[config.mk]
export PLATFORM = asap7
export DESIGN_NAME = fifo_write_ctr_flat
export DESIGN_NICKNAME = d
export VERILOG_FILES = /design/src/rtl/fifo_write_ctr_if.sv /design/src/rtl/fifo_write_ctr.sv /design/src/flat_wrapper.sv
export SDC_FILE = /design/constraint.sdc
export NUM_CORES = 1
export LEC_CHECK = 0
export BUFFER_PORTS_ARGS = -buffer_cell BUFx2_ASAP7_75t_R
export CAP_MARGIN = 20
export CELL_PAD_IN_SITES_DETAIL_PLACEMENT = 1
export CELL_PAD_IN_SITES_GLOBAL_PLACEMENT = 2
export CORE_MARGIN = 2
export CORE_UTILIZATION = 35
export CORNER = WC
export DETAILED_ROUTE_END_ITERATION = 12
export GPL_ROUTABILITY_DRIVEN = 0
export GPL_TIMING_DRIVEN = 0
export PLACE_DENSITY_LB_ADDON = 0.25
export REMOVE_ABC_BUFFERS = 1
export SETUP_SLACK_MARGIN = 20.0
export SLEW_MARGIN = 20
export SYNTH_ARGS = -nofsm -noshare
export SYNTH_HDL_FRONTEND = slang
export SYNTH_SLANG_ARGS = --single-unit
[constraint.sdc]
# times in ps, capacitances in fF
create_clock -name clk -period 540 [get_ports clk]
set_clock_uncertainty 20 [all_clocks]
set_input_delay 27 -clock clk [delete_from_list [all_inputs] [get_ports clk]]
set_output_delay 27 -clock clk [all_outputs]
set_load 2 [all_outputs]
[src/rtl/fifo_write_ctr_if.sv]
// Producer/consumer-facing signal bundle of the FIFO write controller.
// The master drives the requests; the slave is the controller.
interface fifo_write_ctr_if #(
    parameter int regLength = 8,
    parameter int addrSize  = 3
);
    logic                wEnable;
    logic                rEnable;
    logic                clrOverflow;
    logic [addrSize-1:0] wptr;
    logic [regLength-1:0] regWe;
    logic [addrSize:0]   occupancy;
    logic                fifoEmpty;
    logic                fifoFull;
    logic                afull;
    logic                overflow;

    modport master (
        output wEnable, rEnable, clrOverflow,
        input  wptr, regWe, occupancy,
        input  fifoEmpty, fifoFull, afull, overflow
    );

    modport slave (
        input  wEnable, rEnable, clrOverflow,
        output wptr, regWe, occupancy,
        output fifoEmpty, fifoFull, afull, overflow
    );
endinterface

[src/rtl/fifo_write_ctr.sv]
// Write-side controller of the register-file FIFO: write pointer,
// one-hot write strobes, occupancy and registered status flags.
module fifo_write_ctr #(
    parameter int regLength  = 8,
    parameter int addrSize   = 3,
    parameter int afullLevel = 6
) (
    input  logic            clk,
    input  logic            rst,
    fifo_write_ctr_if.slave bus
);
    localparam logic [addrSize-1:0] PtrLast = addrSize'(regLength - 1);
    localparam logic [addrSize:0]   OccFull = (addrSize+1)'(regLength);
    localparam logic [addrSize:0]   OccAf   = (addrSize+1)'(afullLevel);

    logic [addrSize-1:0]  wptr_q, wptr_d;
    logic [addrSize:0]    occ_q, occ_d;
    logic                 empty_q, full_q, afull_q, ovf_q, ovf_d;
    logic                 rd_acc, wr_acc;
    logic [regLength-1:0] we;

    // A full FIFO still accepts a write when a read frees a slot this cycle
    assign rd_acc = bus.rEnable && !empty_q;
    assign wr_acc = bus.wEnable && (!full_q || rd_acc);

    always_comb begin
        we = '0;
        if (wr_acc && !rst)
            we[wptr_q] = 1'b1;
    end

    always_comb begin
        wptr_d = wptr_q;
        if (wr_acc)
            wptr_d = (wptr_q == PtrLast) ? '0 : wptr_q + 1'b1;
    end

    always_comb begin
        occ_d = occ_q;
        if (wr_acc && !rd_acc)
            occ_d = occ_q + 1'b1;
        else if (rd_acc && !wr_acc)
            occ_d = occ_q - 1'b1;
    end

    // Set has priority over a simultaneous clear
    always_comb begin
        ovf_d = ovf_q;
        if (bus.clrOverflow)
            ovf_d = 1'b0;
        if (bus.wEnable && !wr_acc)
            ovf_d = 1'b1;
    end

    always_ff @(posedge clk or posedge rst) begin
        if (rst) begin
            wptr_q  <= '0;
            occ_q   <= '0;
            empty_q <= 1'b1;
            full_q  <= 1'b0;
            afull_q <= 1'b0;
            ovf_q   <= 1'b0;
        end else begin
            wptr_q  <= wptr_d;
            occ_q   <= occ_d;
            empty_q <= (occ_d == '0);
            full_q  <= (occ_d == OccFull);
            afull_q <= (occ_d >= OccAf);
            ovf_q   <= ovf_d;
        end
    end

    assign bus.wptr      = wptr_q;
    assign bus.regWe     = we;
    assign bus.occupancy = occ_q;
    assign bus.fifoEmpty = empty_q;
    assign bus.fifoFull  = full_q;
    assign bus.afull     = afull_q;
    assign bus.overflow  = ovf_q;
endmodule

[src/flat_wrapper.sv]
// flat-port wrapper written by rule: the top's interface ports become plain ports
module fifo_write_ctr_flat 
#(
    parameter int regLength  = 8,
    parameter int addrSize   = 3,
    parameter int afullLevel = 6
)
  (clk, rst, bus_wEnable, bus_rEnable, bus_clrOverflow, bus_wptr, bus_regWe, bus_occupancy, bus_fifoEmpty, bus_fifoFull, bus_afull, bus_overflow);
  fifo_write_ctr_if #(.regLength(regLength), .addrSize(addrSize)) bus_i ();
  input  logic clk;
  input  logic rst;
  input wire logic [$bits(bus_i.wEnable)-1:0] bus_wEnable;
  input wire logic [$bits(bus_i.rEnable)-1:0] bus_rEnable;
  input wire logic [$bits(bus_i.clrOverflow)-1:0] bus_clrOverflow;
  output wire logic [$bits(bus_i.wptr)-1:0] bus_wptr;
  output wire logic [$bits(bus_i.regWe)-1:0] bus_regWe;
  output wire logic [$bits(bus_i.occupancy)-1:0] bus_occupancy;
  output wire logic [$bits(bus_i.fifoEmpty)-1:0] bus_fifoEmpty;
  output wire logic [$bits(bus_i.fifoFull)-1:0] bus_fifoFull;
  output wire logic [$bits(bus_i.afull)-1:0] bus_afull;
  output wire logic [$bits(bus_i.overflow)-1:0] bus_overflow;
  assign bus_i.wEnable = bus_wEnable;
  assign bus_i.rEnable = bus_rEnable;
  assign bus_i.clrOverflow = bus_clrOverflow;
  assign bus_wptr = bus_i.wptr;
  assign bus_regWe = bus_i.regWe;
  assign bus_occupancy = bus_i.occupancy;
  assign bus_fifoEmpty = bus_i.fifoEmpty;
  assign bus_fifoFull = bus_i.fifoFull;
  assign bus_afull = bus_i.afull;
  assign bus_overflow = bus_i.overflow;
  fifo_write_ctr #(.regLength(regLength), .addrSize(addrSize), .afullLevel(afullLevel)) u_core (.clk(clk), .rst(rst), .bus(bus_i));
endmodule
==> impl_metrics.csv, run 1 <==
group,metric,value,unit
status,outcome,"complete, no violations",
cells_and_area,most-common-layout-cells,"BUFx2_ASAP7_75t_R, INVx1_ASAP7_75t_R, DFFASRHQNx1_ASAP7_75t_R, TIEHIx1_ASAP7_75t_R, AND3x1_ASAP7_75t_R",
run,drv_cap,0,
place,dp.cells,147,
power,intPower,68.4,uW
logic_synthesis,count_of_cell_types_in_the_netlist,30,
global_route,grt_pass1_vias,767,
floorplanning,floorplan.initialDensity,0.369,
global_route,grt_overflow,0,
setup_path,critPathTopFamily,"flip-flops",
timing,setup-violations-final,0,
power,netSwitchingPower,52.8,uW
logic_synthesis,yosys.area_share.adder,0,
cells_and_area,design.final.nets,120,
logic_synthesis,seq_area_frac_synth,0.376,
place,hpwl,192,um
setup_path,critical_path.startpoint,"u_core.bus.fifoFull",
setup_path,critical_path.max_stage_delay,113,ps
timing,worst_slew_pin_slew,171,ps
hold_path,worst_hold_startpoint,"bus_wEnable",
timing,unrepaired_setup_endpoints_after_global_routing,"false",
setup_path,critPathArrivalTime,379,ps
logic_synthesis,synthesis.area_per_instance,0.139,um^2
logic_synthesis,post_synthesis_xor_xnor_area_fraction,0.0894,
setup_path,cp.buffers_inverters,2,
logic_synthesis,netlist_area,11.1,um^2
power,comb_power_share,0.514,
floorplanning,die_h,9.63,um
power,power.density,8490,nW/um^2
timing,setup-tns-final,0,ps
setup_path,timing.critical_path.fanout_max,5,
clock_tree,numCtsBuffers,3,
cells_and_area,multiInputGateArea,5.57,um^2
setup_path,setup.worst_path.end_class,"output port",
timing,post-route-period-util,0.789,
place,numPortBuffers,23,
floorplanning,die_area,92.7,um^2
timing,worst_slack,114,ps
cells_and_area,drive_above_1_share,0.404,
setup_path,crit_slowest_cell,"DFFASRHQNx1_ASAP7_75t_R",
setup_path,cp.required,493,ps
global_route,globalRouteTotalUtil,0.0315,
floorplanning,die_w,9.63,um
route,antenna_left,0,
clock_tree,cts_tree,"built",
route,route.detailed.wl_per_inst,1.52,um
logic_synthesis,synthesized_area_fraction_occupied_by_ao_oa_aoi_and_oai_cells,0.126,
cells_and_area,layout_commonest_cell,"BUFx2_ASAP7_75t_R",
route,detail_route.first_pass.iterations,2,
logic_synthesis,yosysWarnings,1,
logic_synthesis,synth_comb_area_leader,"simple AND/OR/NAND/NOR gates",
logic_synthesis,synthSimpleGateAreaFrac,0.286,
clock_tree,cts.sinks,11,
timing,f_max,2.35,GHz
power,share_seq_of_total_power,0.385,
timing,final_period_minus_worst_setup_slack,426,ps
timing,timing.slew.headroom,0.467,
power,power_leakage,0.134,uW
timing,timing_hold_violations_final,0,
setup_path,crit_type,"reg2out",
setup_path,launching_element_type_of_the_critical_path,"flip-flop",
floorplanning,core_area,30.0,um^2
floorplanning,rows,20,
cells_and_area,fillers,225,
power,clockPowerShare,0.100,
clock_tree,clk_latency,59,ps
cells_and_area,layout.area.seq,4.17,um^2
global_route,global_route_wire_length_before_repair,373,um
cells_and_area,syn_to_final_growth,28.8,%
logic_synthesis,yosys_register_bits,11,
clock_tree,ctsLongestPathBuffers,2,
power,peakVddDrop,3080,uV
cells_and_area,fin_cells,154,
route,drt_iter0_markers,34,
clock_tree,clk_slew_on_worst_s_h_paths,34,ps
route,drc_violations,0,
route,detail_route.wirelength,234,um
timing,drv_slew,0,
route,vias_per_cell,5.37,
setup_path,crit_path_cell_trace,"AO21x1 -> NAND2x1 -> OR5x1 -> INVx1 -> BUFx2",
global_route,grt_max_degree,14,
hold_path,hold_path.class,"in2reg",
place,post_place_setup_slack,174,ps
power,switching_share,0.435,
clock_tree,clockRootBuffer,"BUFx2_ASAP7_75t_R",
setup_path,worst_r2r_startpoint,"u_core.bus.fifoEmpty",
logic_synthesis,synth_cells,80,
floorplanning,top_level_ports,24,
clock_tree,cts_htree_levels,1,
cells_and_area,n_antenna_cell,0,
route,routed-via-count,827,
==> path summary, 6_finish.rpt <==
path	cells past startpoint	end	slack [ps]
worst max-delay path	5	bus_regWe[7]	114
worst min-delay path	2	u_core.bus.overflow	5
max in group asynchronous	3	u_core.bus.fifoEmpty	404
worst min register to register	2	u_core.bus.overflow	81
min in group asynchronous	3	u_core.bus.occupancy[2]	12
worst max register to register	4	u_core.bus.occupancy[3]	175
==> sequential cells by signal, indices dropped and copies added (netlist names) <==
signal	flops
u_core.bus.afull	1
u_core.bus.fifoEmpty	1
u_core.bus.fifoFull	1
u_core.bus.occupancy	4
u_core.bus.overflow	1
u_core.bus.wptr	3
==> final cells by class <==
| cell class | count | share of cell area |
|---|---|---|
| multi-input cells | 48 | 0.390 |
| flip-flops and latches | 11 | 0.292 |
| repair buffers | 26 | 0.133 |
| well taps | 40 | 0.0816 |
| inverters | 14 | 0.0500 |
| tie cells | 11 | 0.0337 |
| clock buffers | 4 | 0.0204 |
==> routing by layer <==
layer  vias up  wire length [um]  GRT usage
M1         322                 -          -
M2         455               100     0.0696
M3          32               103     0.0584
M6           0                 0          0
M7           -                 0          0
M4          18                13     0.0143
M5           0                16     0.0118
==> cell usage after synthesis <==
library cell	instances	area [um^2]
BUFx3_ASAP7_75t_R	1	0.0875
OAI22x1_ASAP7_75t_R	1	0.146
DFFASRHQNx1_ASAP7_75t_R	11	4.17
OR3x1_ASAP7_75t_R	2	0.175
TIEHIx1_ASAP7_75t_R	1	0.0437
NOR3x1_ASAP7_75t_R	1	0.160
OR5x1_ASAP7_75t_R	1	0.117
AND5x2_ASAP7_75t_R	1	0.292
XNOR2x2_ASAP7_75t_R	4	0.642
AND3x2_ASAP7_75t_R	1	0.102
NOR2x1_ASAP7_75t_R	4	0.350
NAND2x1_ASAP7_75t_R	3	0.262
NAND2x2_ASAP7_75t_R	1	0.146
XNOR2x1_ASAP7_75t_R	2	0.350
AO32x1_ASAP7_75t_R	2	0.233
AO21x1_ASAP7_75t_R	2	0.175
AND4x1_ASAP7_75t_R	4	0.408
OAI21x1_ASAP7_75t_R	2	0.233
INVx4_ASAP7_75t_R	2	0.175
BUFx6f_ASAP7_75t_R	2	0.292
AND3x1_ASAP7_75t_R	8	0.700
AO22x1_ASAP7_75t_R	1	0.131
BUFx2_ASAP7_75t_R	3	0.219
INVx2_ASAP7_75t_R	1	0.0583
INVx1_ASAP7_75t_R	11	0.481
AND4x2_ASAP7_75t_R	1	0.117
AND2x2_ASAP7_75t_R	4	0.350
AOI211x1_ASAP7_75t_R	1	0.175
AO221x1_ASAP7_75t_R	1	0.146
AO221x2_ASAP7_75t_R	1	0.160
==> cell families (layout without fill, tap and decap cells) <==
family	after synthesis	after routing
buffers and inverters	20	44
other	1	11
flip-flops	11	11
AND/OR/NAND/NOR	31	31
AO/OA/AOI/OAI	11	11
XOR/XNOR	6	6
==> power groups by stage <==
stage	combinational [uW]	sequential, uW	clock, uW
final	62.4	46.7	12.2
after detailed placement	63.2	47.5	0
after floorplan	47.5	45.2	0
after CTS	63.6	47.0	12.4
after global placement	63.0	47.2	0
after global routing	66.5	47.9	12.8
==> timing repair <==
| item | CTS | global route |
|---|---|---|
| setup buffers | 0 | 0 |
| resized for setup | 0 | 0 |
| hold buffers | 3 | 0 |
| endpoints found under the hold margin | 11 | 0 |
==> per-stage QoR <==
| step | cell area [um^2] | utilization | power (uW) | hold slack (ps) |
|---|---|---|---|---|
| after floorplan | 10.9 | - | 92.7 | 19.3 |
| after global placement | 13.8 | 0.459 | 110 | 45.7 |
| after detailed placement | 13.8 | 0.459 | 111 | 45.8 |
| after CTS | 14.3 | 0.476 | 123 | 4.76 |
| after global routing | 14.3 | 0.476 | 127 | 5.19 |
| final | 14.3 | 0.476 | 121 | 4.84 |
No activity file was read; power rests on OpenSTA's default activity.
==> inputs of run 2 (changes only) <==
--- a/config.mk
+++ b/config.mk
@@ -10,7 +10,7 @@
 export CELL_PAD_IN_SITES_DETAIL_PLACEMENT = 1
 export CELL_PAD_IN_SITES_GLOBAL_PLACEMENT = 2
 export CORE_MARGIN = 2
-export CORE_UTILIZATION = 35
+export CORE_UTILIZATION = 33
 export CORNER = WC
 export DETAILED_ROUTE_END_ITERATION = 12
 export GPL_ROUTABILITY_DRIVEN = 0
==> constraint.sdc (replaced) <==
# times in ps, capacitances in fF
create_clock -name clk -period 405 [get_ports clk]
set_clock_uncertainty 20 [all_clocks]
set_input_delay 20.25 -clock clk [delete_from_list [all_inputs] [get_ports clk]]
set_output_delay 20.25 -clock clk [all_outputs]
set_load 2 [all_outputs]
==> run 2 against run 1 <==
Against the previous run:
- core utilization rose by 0.54 points
- clock-buffer cell count unchanged
- global-route usage grew 0.14 points
- die area rose by 3.5%
- non-clock buffer count increased by 6
- final cell count grew 3.9%
- worst hold slack improved by 2.2 ps
- critical endpoint is now u_core.bus.occupancy[3]
- via count increased by 5.2%
- critical path depth did not move
- clock power is 37% higher
- first-iteration DRC count grew 2.9%
- total power rose by 38%
==> impl_metrics.csv, run 2 (synthesis results as in run 1) <==
group,metric,value,unit
status,outcome,"complete, no violations",
setup_path,setup.worst_path.end_class,"flip-flop",
clock_tree,clk_latency,60,ps
clock_tree,numCtsBuffers,3,
cells_and_area,design.final.nets,126,
cells_and_area,layout_commonest_cell,"BUFx2_ASAP7_75t_R",
global_route,globalRouteTotalUtil,0.0329,
setup_path,crit_path_cell_trace,"BUFx2 -> NAND2x2 -> AND5x2 -> AO32x1 -> XNOR2x1",
route,detail_route.wirelength,255,um
timing,post-route-period-util,0.944,
setup_path,launching_element_type_of_the_critical_path,"flip-flop",
floorplanning,die_area,96.0,um^2
cells_and_area,most-common-layout-cells,"BUFx2_ASAP7_75t_R, INVx1_ASAP7_75t_R, DFFASRHQNx1_ASAP7_75t_R, TIEHIx1_ASAP7_75t_R",
cells_and_area,largest_reg_flops,4,
route,route.layer.m2.wl,106,um
setup_path,critPathTopFamily,"flip-flops",
setup_path,timing.critical_path.fanout_max,7,
cells_and_area,n_antenna_cell,0,
setup_path,worst_reg2reg_path_endpoint,"u_core.bus.occupancy[3]",
setup_path,rrSetupSlack,23,ps
clock_tree,cts_tree,"built",
setup_path,cp.buffers_inverters,1,
timing,unrepaired_setup_endpoints_after_global_routing,"true",
route,routed-wl-m3,117,um
route,drt_iter0_markers,35,
place,hpwl,198,um
floorplanning,top_level_ports,24,
hold_path,hold_path.class,"in2async",
place,dp.cells,147,
cells_and_area,fillers,226,
timing,timing_hold_violations_final,0,
route,dr.max_layer_used,"M5",
setup_path,timing.reg2reg.worst_path_depth,5,
route,antenna_left,0,
run,drv_cap,0,
power,power.density,11300,nW/um^2
setup_path,critPathArrivalTime,394,ps
timing,drv_slew,0,
route,m4_length,21,um
timing,timing.slew.headroom,0.440,
place,numPortBuffers,23,
cells_and_area,fin_cells,160,
floorplanning,core_area,30.9,um^2
setup_path,worst_r2r_startpoint,"u_core.bus.fifoEmpty",
timing,final_period_minus_worst_setup_slack,382,ps
power,power_leakage,0.152,uW
floorplanning,floorplan.initialDensity,0.359,
clock_tree,clk_slew_on_worst_s_h_paths,35,ps
timing,setup-violations-final,0,
floorplanning,die_w,9.80,um
global_route,grt_overflow,0,
global_route,grt_max_degree,14,
cells_and_area,drive_above_1_share,0.450,
clock_tree,ctsLongestPathBuffers,2,
timing,worst_slack,22.6,ps
global_route,global_route_wire_length_before_repair,409,um
clock_tree,clockRootBuffer,"BUFx2_ASAP7_75t_R",
setup_path,critical_path.max_stage_delay,105,ps
clock_tree,cts.sinks,11,
route,vias_per_cell,5.44,
route,detail_route.first_pass.iterations,3,
cells_and_area,syn_to_final_growth,34.0,%
setup_path,cp.required,417,ps
setup_path,crit_type,"reg2reg",
route,route.detailed.wl_per_inst,1.59,um
route,drc_violations,0,
timing,worst_slew_pin_slew,179,ps
route,routed-via-count,870,
power,peakVddDrop,5720,uV
place,post_place_setup_slack,37.6,ps
clock_tree,cts_htree_levels,1,
setup_path,crit_slowest_cell,"DFFASRHQNx1_ASAP7_75t_R",
timing,f_max,2.62,GHz
global_route,grt_pass1_vias,851,
floorplanning,rows,20,
floorplanning,die_h,9.80,um
## run 2: cell count changes in the layout (fill, tap and decap cells not counted), sizes merged
cell and change:
BUF +6
## run 2: area by class of cell
| cell class | count | area [um^2] | area share |
|---|---|---|---|
| Clock buffer | 4 | 0.292 | 0.0196 |
| Multi-Input combinational cell | 48 | 5.60 | 0.376 |
| Sequential cell | 11 | 4.17 | 0.280 |
| Tie cell | 11 | 0.481 | 0.0324 |
| Tap cell | 40 | 1.17 | 0.0784 |
| Timing Repair Buffer | 32 | 2.45 | 0.165 |
| Inverter | 14 | 0.714 | 0.0480 |
## run 2: timing repair
| action | in CTS | in global routing |
|---|---|---|
| hold buffers | 4 | 0 |
| endpoints found under the hold margin | 11 | 0 |
| setup buffers | 2 | 3 |
| pin swaps | 3 | 1 |
| endpoints found under the setup margin | 8 | 8 |
| resized for setup | 8 | 2 |
## run 2: worst max path at each step
stage                                       start                 endpoint  slack (ps)  cells after the start
after floorplan           u_core.bus.occupancy[2]  u_core.bus.occupancy[3]          46                      4
after global placement       u_core.bus.fifoEmpty  u_core.bus.occupancy[3]          40                      4
after detailed placement     u_core.bus.fifoEmpty  u_core.bus.occupancy[3]          38                      4
after CTS                    u_core.bus.fifoEmpty             bus_regWe[7]          -2                      5
after global routing         u_core.bus.fifoEmpty             bus_regWe[7]          10                      5
final                        u_core.bus.fifoEmpty  u_core.bus.occupancy[3]          23                      5
## run 2: report_power, final
part / total (uW) / internal (uW) / switching (uW)
Combinational: 89.7 / 45.8 / 43.8
Sequential: 61.1 / 41.4 / 19.7
Clock: 16.7 / 7.78 / 8.87
## run 2: stage by stage
step | hold WS [ps] | utilization | setup TNS (ps) | total power (uW) | instance area, um^2
floorplan | 12.6 | - | 0 | 124 | 10.9
global route | 11.1 | 0.481 | 0 | 175 | 14.9
detailed placement | 39.9 | 0.446 | 0 | 148 | 13.8
CTS | 7.87 | 0.473 | -1.51 | 167 | 14.6
finish | 6.99 | 0.481 | 0 | 167 | 14.9
global placement | 38.3 | 0.446 | 0 | 147 | 13.8
## run 2: per-layer routing
metal | vias to the layer above | GRT usage
M1 | 335 | -
M2 | 483 | 0.0674
M3 | 38 | 0.0617
M4 | 14 | 0.0183
M5 | 0 | 0.0139
M6 | 0 | 0
M7 | - | 0
## run 2: worst min-delay path: cells and delay by family
kind | cells | cell delay (ps)
buffers and inverters | 3 | 122
==> inputs of run 3 (changes only) <==
--- a/config.mk
+++ b/config.mk
@@ -10,7 +10,7 @@
 export CELL_PAD_IN_SITES_DETAIL_PLACEMENT = 1
 export CELL_PAD_IN_SITES_GLOBAL_PLACEMENT = 2
 export CORE_MARGIN = 2
-export CORE_UTILIZATION = 33
+export CORE_UTILIZATION = 35
 export CORNER = WC
 export DETAILED_ROUTE_END_ITERATION = 12
 export GPL_ROUTABILITY_DRIVEN = 0
==> constraint.sdc (replaced) <==
# times in ps, capacitances in fF
create_clock -name clk -period 460 [get_ports clk]
set_clock_uncertainty 20 [all_clocks]
set_input_delay 23 -clock clk [delete_from_list [all_inputs] [get_ports clk]]
set_output_delay 23 -clock clk [all_outputs]
set_load 2 [all_outputs]
==> run 3 against run 2 <==
Against the previous run:
- register-to-register slack improved by 72 ps
- routed wire length is 8.6% lower
- core utilization down 0.30 points
- clock power decreased by 14%
- global-route usage decreased by 0.14 points
- worst hold slack lost 6.1 ps
- first-iteration DRC count is 5.7% lower
- via count is 5.4% lower
- critical path type is now reg2out
- highest routed layer unchanged
==> impl_metrics.csv, run 3 (synthesis results as in run 1) <==
group,metric,value,unit
status,outcome,"complete, no violations",
route,routed-via-count,823,
setup_path,rrSetupSlack,94,ps
cells_and_area,fin_cells,155,
cells_and_area,largest_reg_flops,4,
setup_path,cell_depth_of_the_worst_setup_path,5,
route,detail_route.wirelength,233,um
setup_path,worst_r2r_startpoint,"u_core.bus.fifoEmpty",
hold_path,worst_hold_startpoint,"bus_wEnable",
power,peakVddDrop,3620,uV
route,route.detailed.wl_per_inst,1.50,um
timing,timing.slew.headroom,0.467,
cells_and_area,n_antenna_cell,0,
global_route,grt_overflow,0,
floorplanning,die_area,92.7,um^2
setup_path,cp.buffers_inverters,2,
clock_tree,clk_latency,59,ps
setup_path,crit_slowest_cell,"DFFASRHQNx1_ASAP7_75t_R",
setup_path,timing.reg2reg.worst_path_depth,4,
timing,timing_hold_violations_final,0,
power,switching_share,0.434,
floorplanning,die_h,9.63,um
timing,setup-violations-final,0,
route,vias_per_cell,5.31,
power,netSwitchingPower,62.2,uW
timing,f_max,2.39,GHz
setup_path,critical_path.max_stage_delay,109,ps
setup_path,setup.worst_path.end_class,"output port",
cells_and_area,design.final.nets,121,
setup_path,launching_element_type_of_the_critical_path,"flip-flop",
global_route,globalRoute.busiestLayer,"M2",
setup_path,cp.required,417,ps
power,comb_power_share,0.521,
global_route,grt_max_degree,14,
clock_tree,cts_htree_levels,1,
setup_path,critical_path.startpoint,"u_core.bus.fifoEmpty",
route,antenna_left,0,
power,clockPowerShare,0.100,
power,intPower,80.8,uW
clock_tree,numCtsBuffers,3,
floorplanning,top_level_ports,24,
timing,hold_ws,0.873,ps
cells_and_area,utilization,0.478,
power,fin_total_pwr,143,uW
timing,post-route-period-util,0.910,
route,detail_route.first_pass.iterations,2,
global_route,global_route.usage.m4,0.0143,
power,share_seq_of_total_power,0.379,
setup_path,timing.critical_path.fanout_max,4,
place,numPortBuffers,23,
clock_tree,clockRootBuffer,"BUFx2_ASAP7_75t_R",
global_route,gr-usage-m3,0.0584,
setup_path,worst_reg2reg_path_endpoint,"u_core.bus.occupancy[3]",
setup_path,crit_type,"reg2out",
floorplanning,floorplan.initialDensity,0.369,
cells_and_area,drive_above_1_share,0.409,
global_route,globalRoutem2Util,0.0696,
clock_tree,ctsLongestPathBuffers,2,
setup_path,critPathArrivalTime,376,ps
timing,setup-tns-final,0,ps
clock_tree,cts_tree,"built",
power,power_leakage,0.136,uW
cells_and_area,syn_to_final_growth,29.4,%
floorplanning,die_w,9.63,um
floorplanning,core_area,30.0,um^2
setup_path,worst_setup_path_endpoint,"bus_regWe[7]",
setup_path,crit_path_cell_trace,"AO21x1 -> NAND2x1 -> OR5x1 -> INVx1 -> BUFx2",
clock_tree,cts.sinks,11,
global_route,globalRouteTotalUtil,0.0315,
place,hpwl,192,um
clock_tree,clk_slew_on_worst_s_h_paths,34,ps
route,drc_violations,0,
power,power.density,9970,nW/um^2
cells_and_area,most-common-layout-cells,"BUFx2_ASAP7_75t_R, INVx1_ASAP7_75t_R, DFFASRHQNx1_ASAP7_75t_R, TIEHIx1_ASAP7_75t_R, AND3x1_ASAP7_75t_R",
run,drv_cap,0,
timing,unrepaired_setup_endpoints_after_global_routing,"false",
setup_path,critPathTopFamily,"flip-flops",
timing,drv_slew,0,
hold_path,hold_path.class,"in2reg",
timing,final_period_minus_worst_setup_slack,419,ps
timing,worst_slew_pin_slew,171,ps
floorplanning,rows,20,
global_route,grt_pass1_vias,767,
place,dp.cells,147,
route,drt_iter0_markers,33,
global_route,global_route_wire_length_before_repair,373,um
cells_and_area,layout_commonest_cell,"BUFx2_ASAP7_75t_R",
run 3: area by class of cell:
| class | count | area (um^2) |
|---|---|---|
| fillers | 225 | 15.7 |
| clock buffers | 4 | 0.292 |
| tie cells | 11 | 0.481 |
| flip-flops and latches | 11 | 4.17 |
| well taps | 40 | 1.17 |
| multi-input cells | 48 | 5.57 |
| inverters | 14 | 0.714 |
| repair buffers | 27 | 1.97 |
run 3: what timing repair did:
action	4_1_cts	5_1_grt
resized for setup	0	0
hold endpoints to repair	11	0
setup buffers	0	1
hold buffers	3	0
endpoints found under the setup margin	0	1
run 3: power by group through the flow:
stage | sequential, uW | clock, uW | combinational [uW]
2_1_floorplan | 53.0 | 0 | 55.8
3_3_place_gp | 55.3 | 0 | 73.9
3_5_place_dp | 55.7 | 0 | 74.2
4_1_cts | 55.1 | 14.5 | 74.7
5_1_grt | 55.6 | 15.0 | 79.4
6_report | 54.2 | 14.3 | 74.6
run 3: stage by stage:
step | setup WS [ps] | cell area [um^2]
after global routing | 23.6 | 14.4
after CTS | 33.2 | 14.3
final | 41.4 | 14.4
after floorplan | 101 | 10.9
after global placement | 95.1 | 13.8
after detailed placement | 94.4 | 13.8
run 3: per-layer routing:
metal,part of all wire,wire length [um]
M2,0.42,99
M4,0.052,12
M6,0,0
M5,0.069,16
M7,0,0
M3,0.45,105
run 3: worst min path at each step:
stage                          endpoint  cells past startpoint
floorplan              u_core.bus.afull                      1
global placement    u_core.bus.overflow                      3
detailed placement  u_core.bus.overflow                      3
CTS                 u_core.bus.overflow                      2
global route        u_core.bus.overflow                      2
finish              u_core.bus.overflow                      2
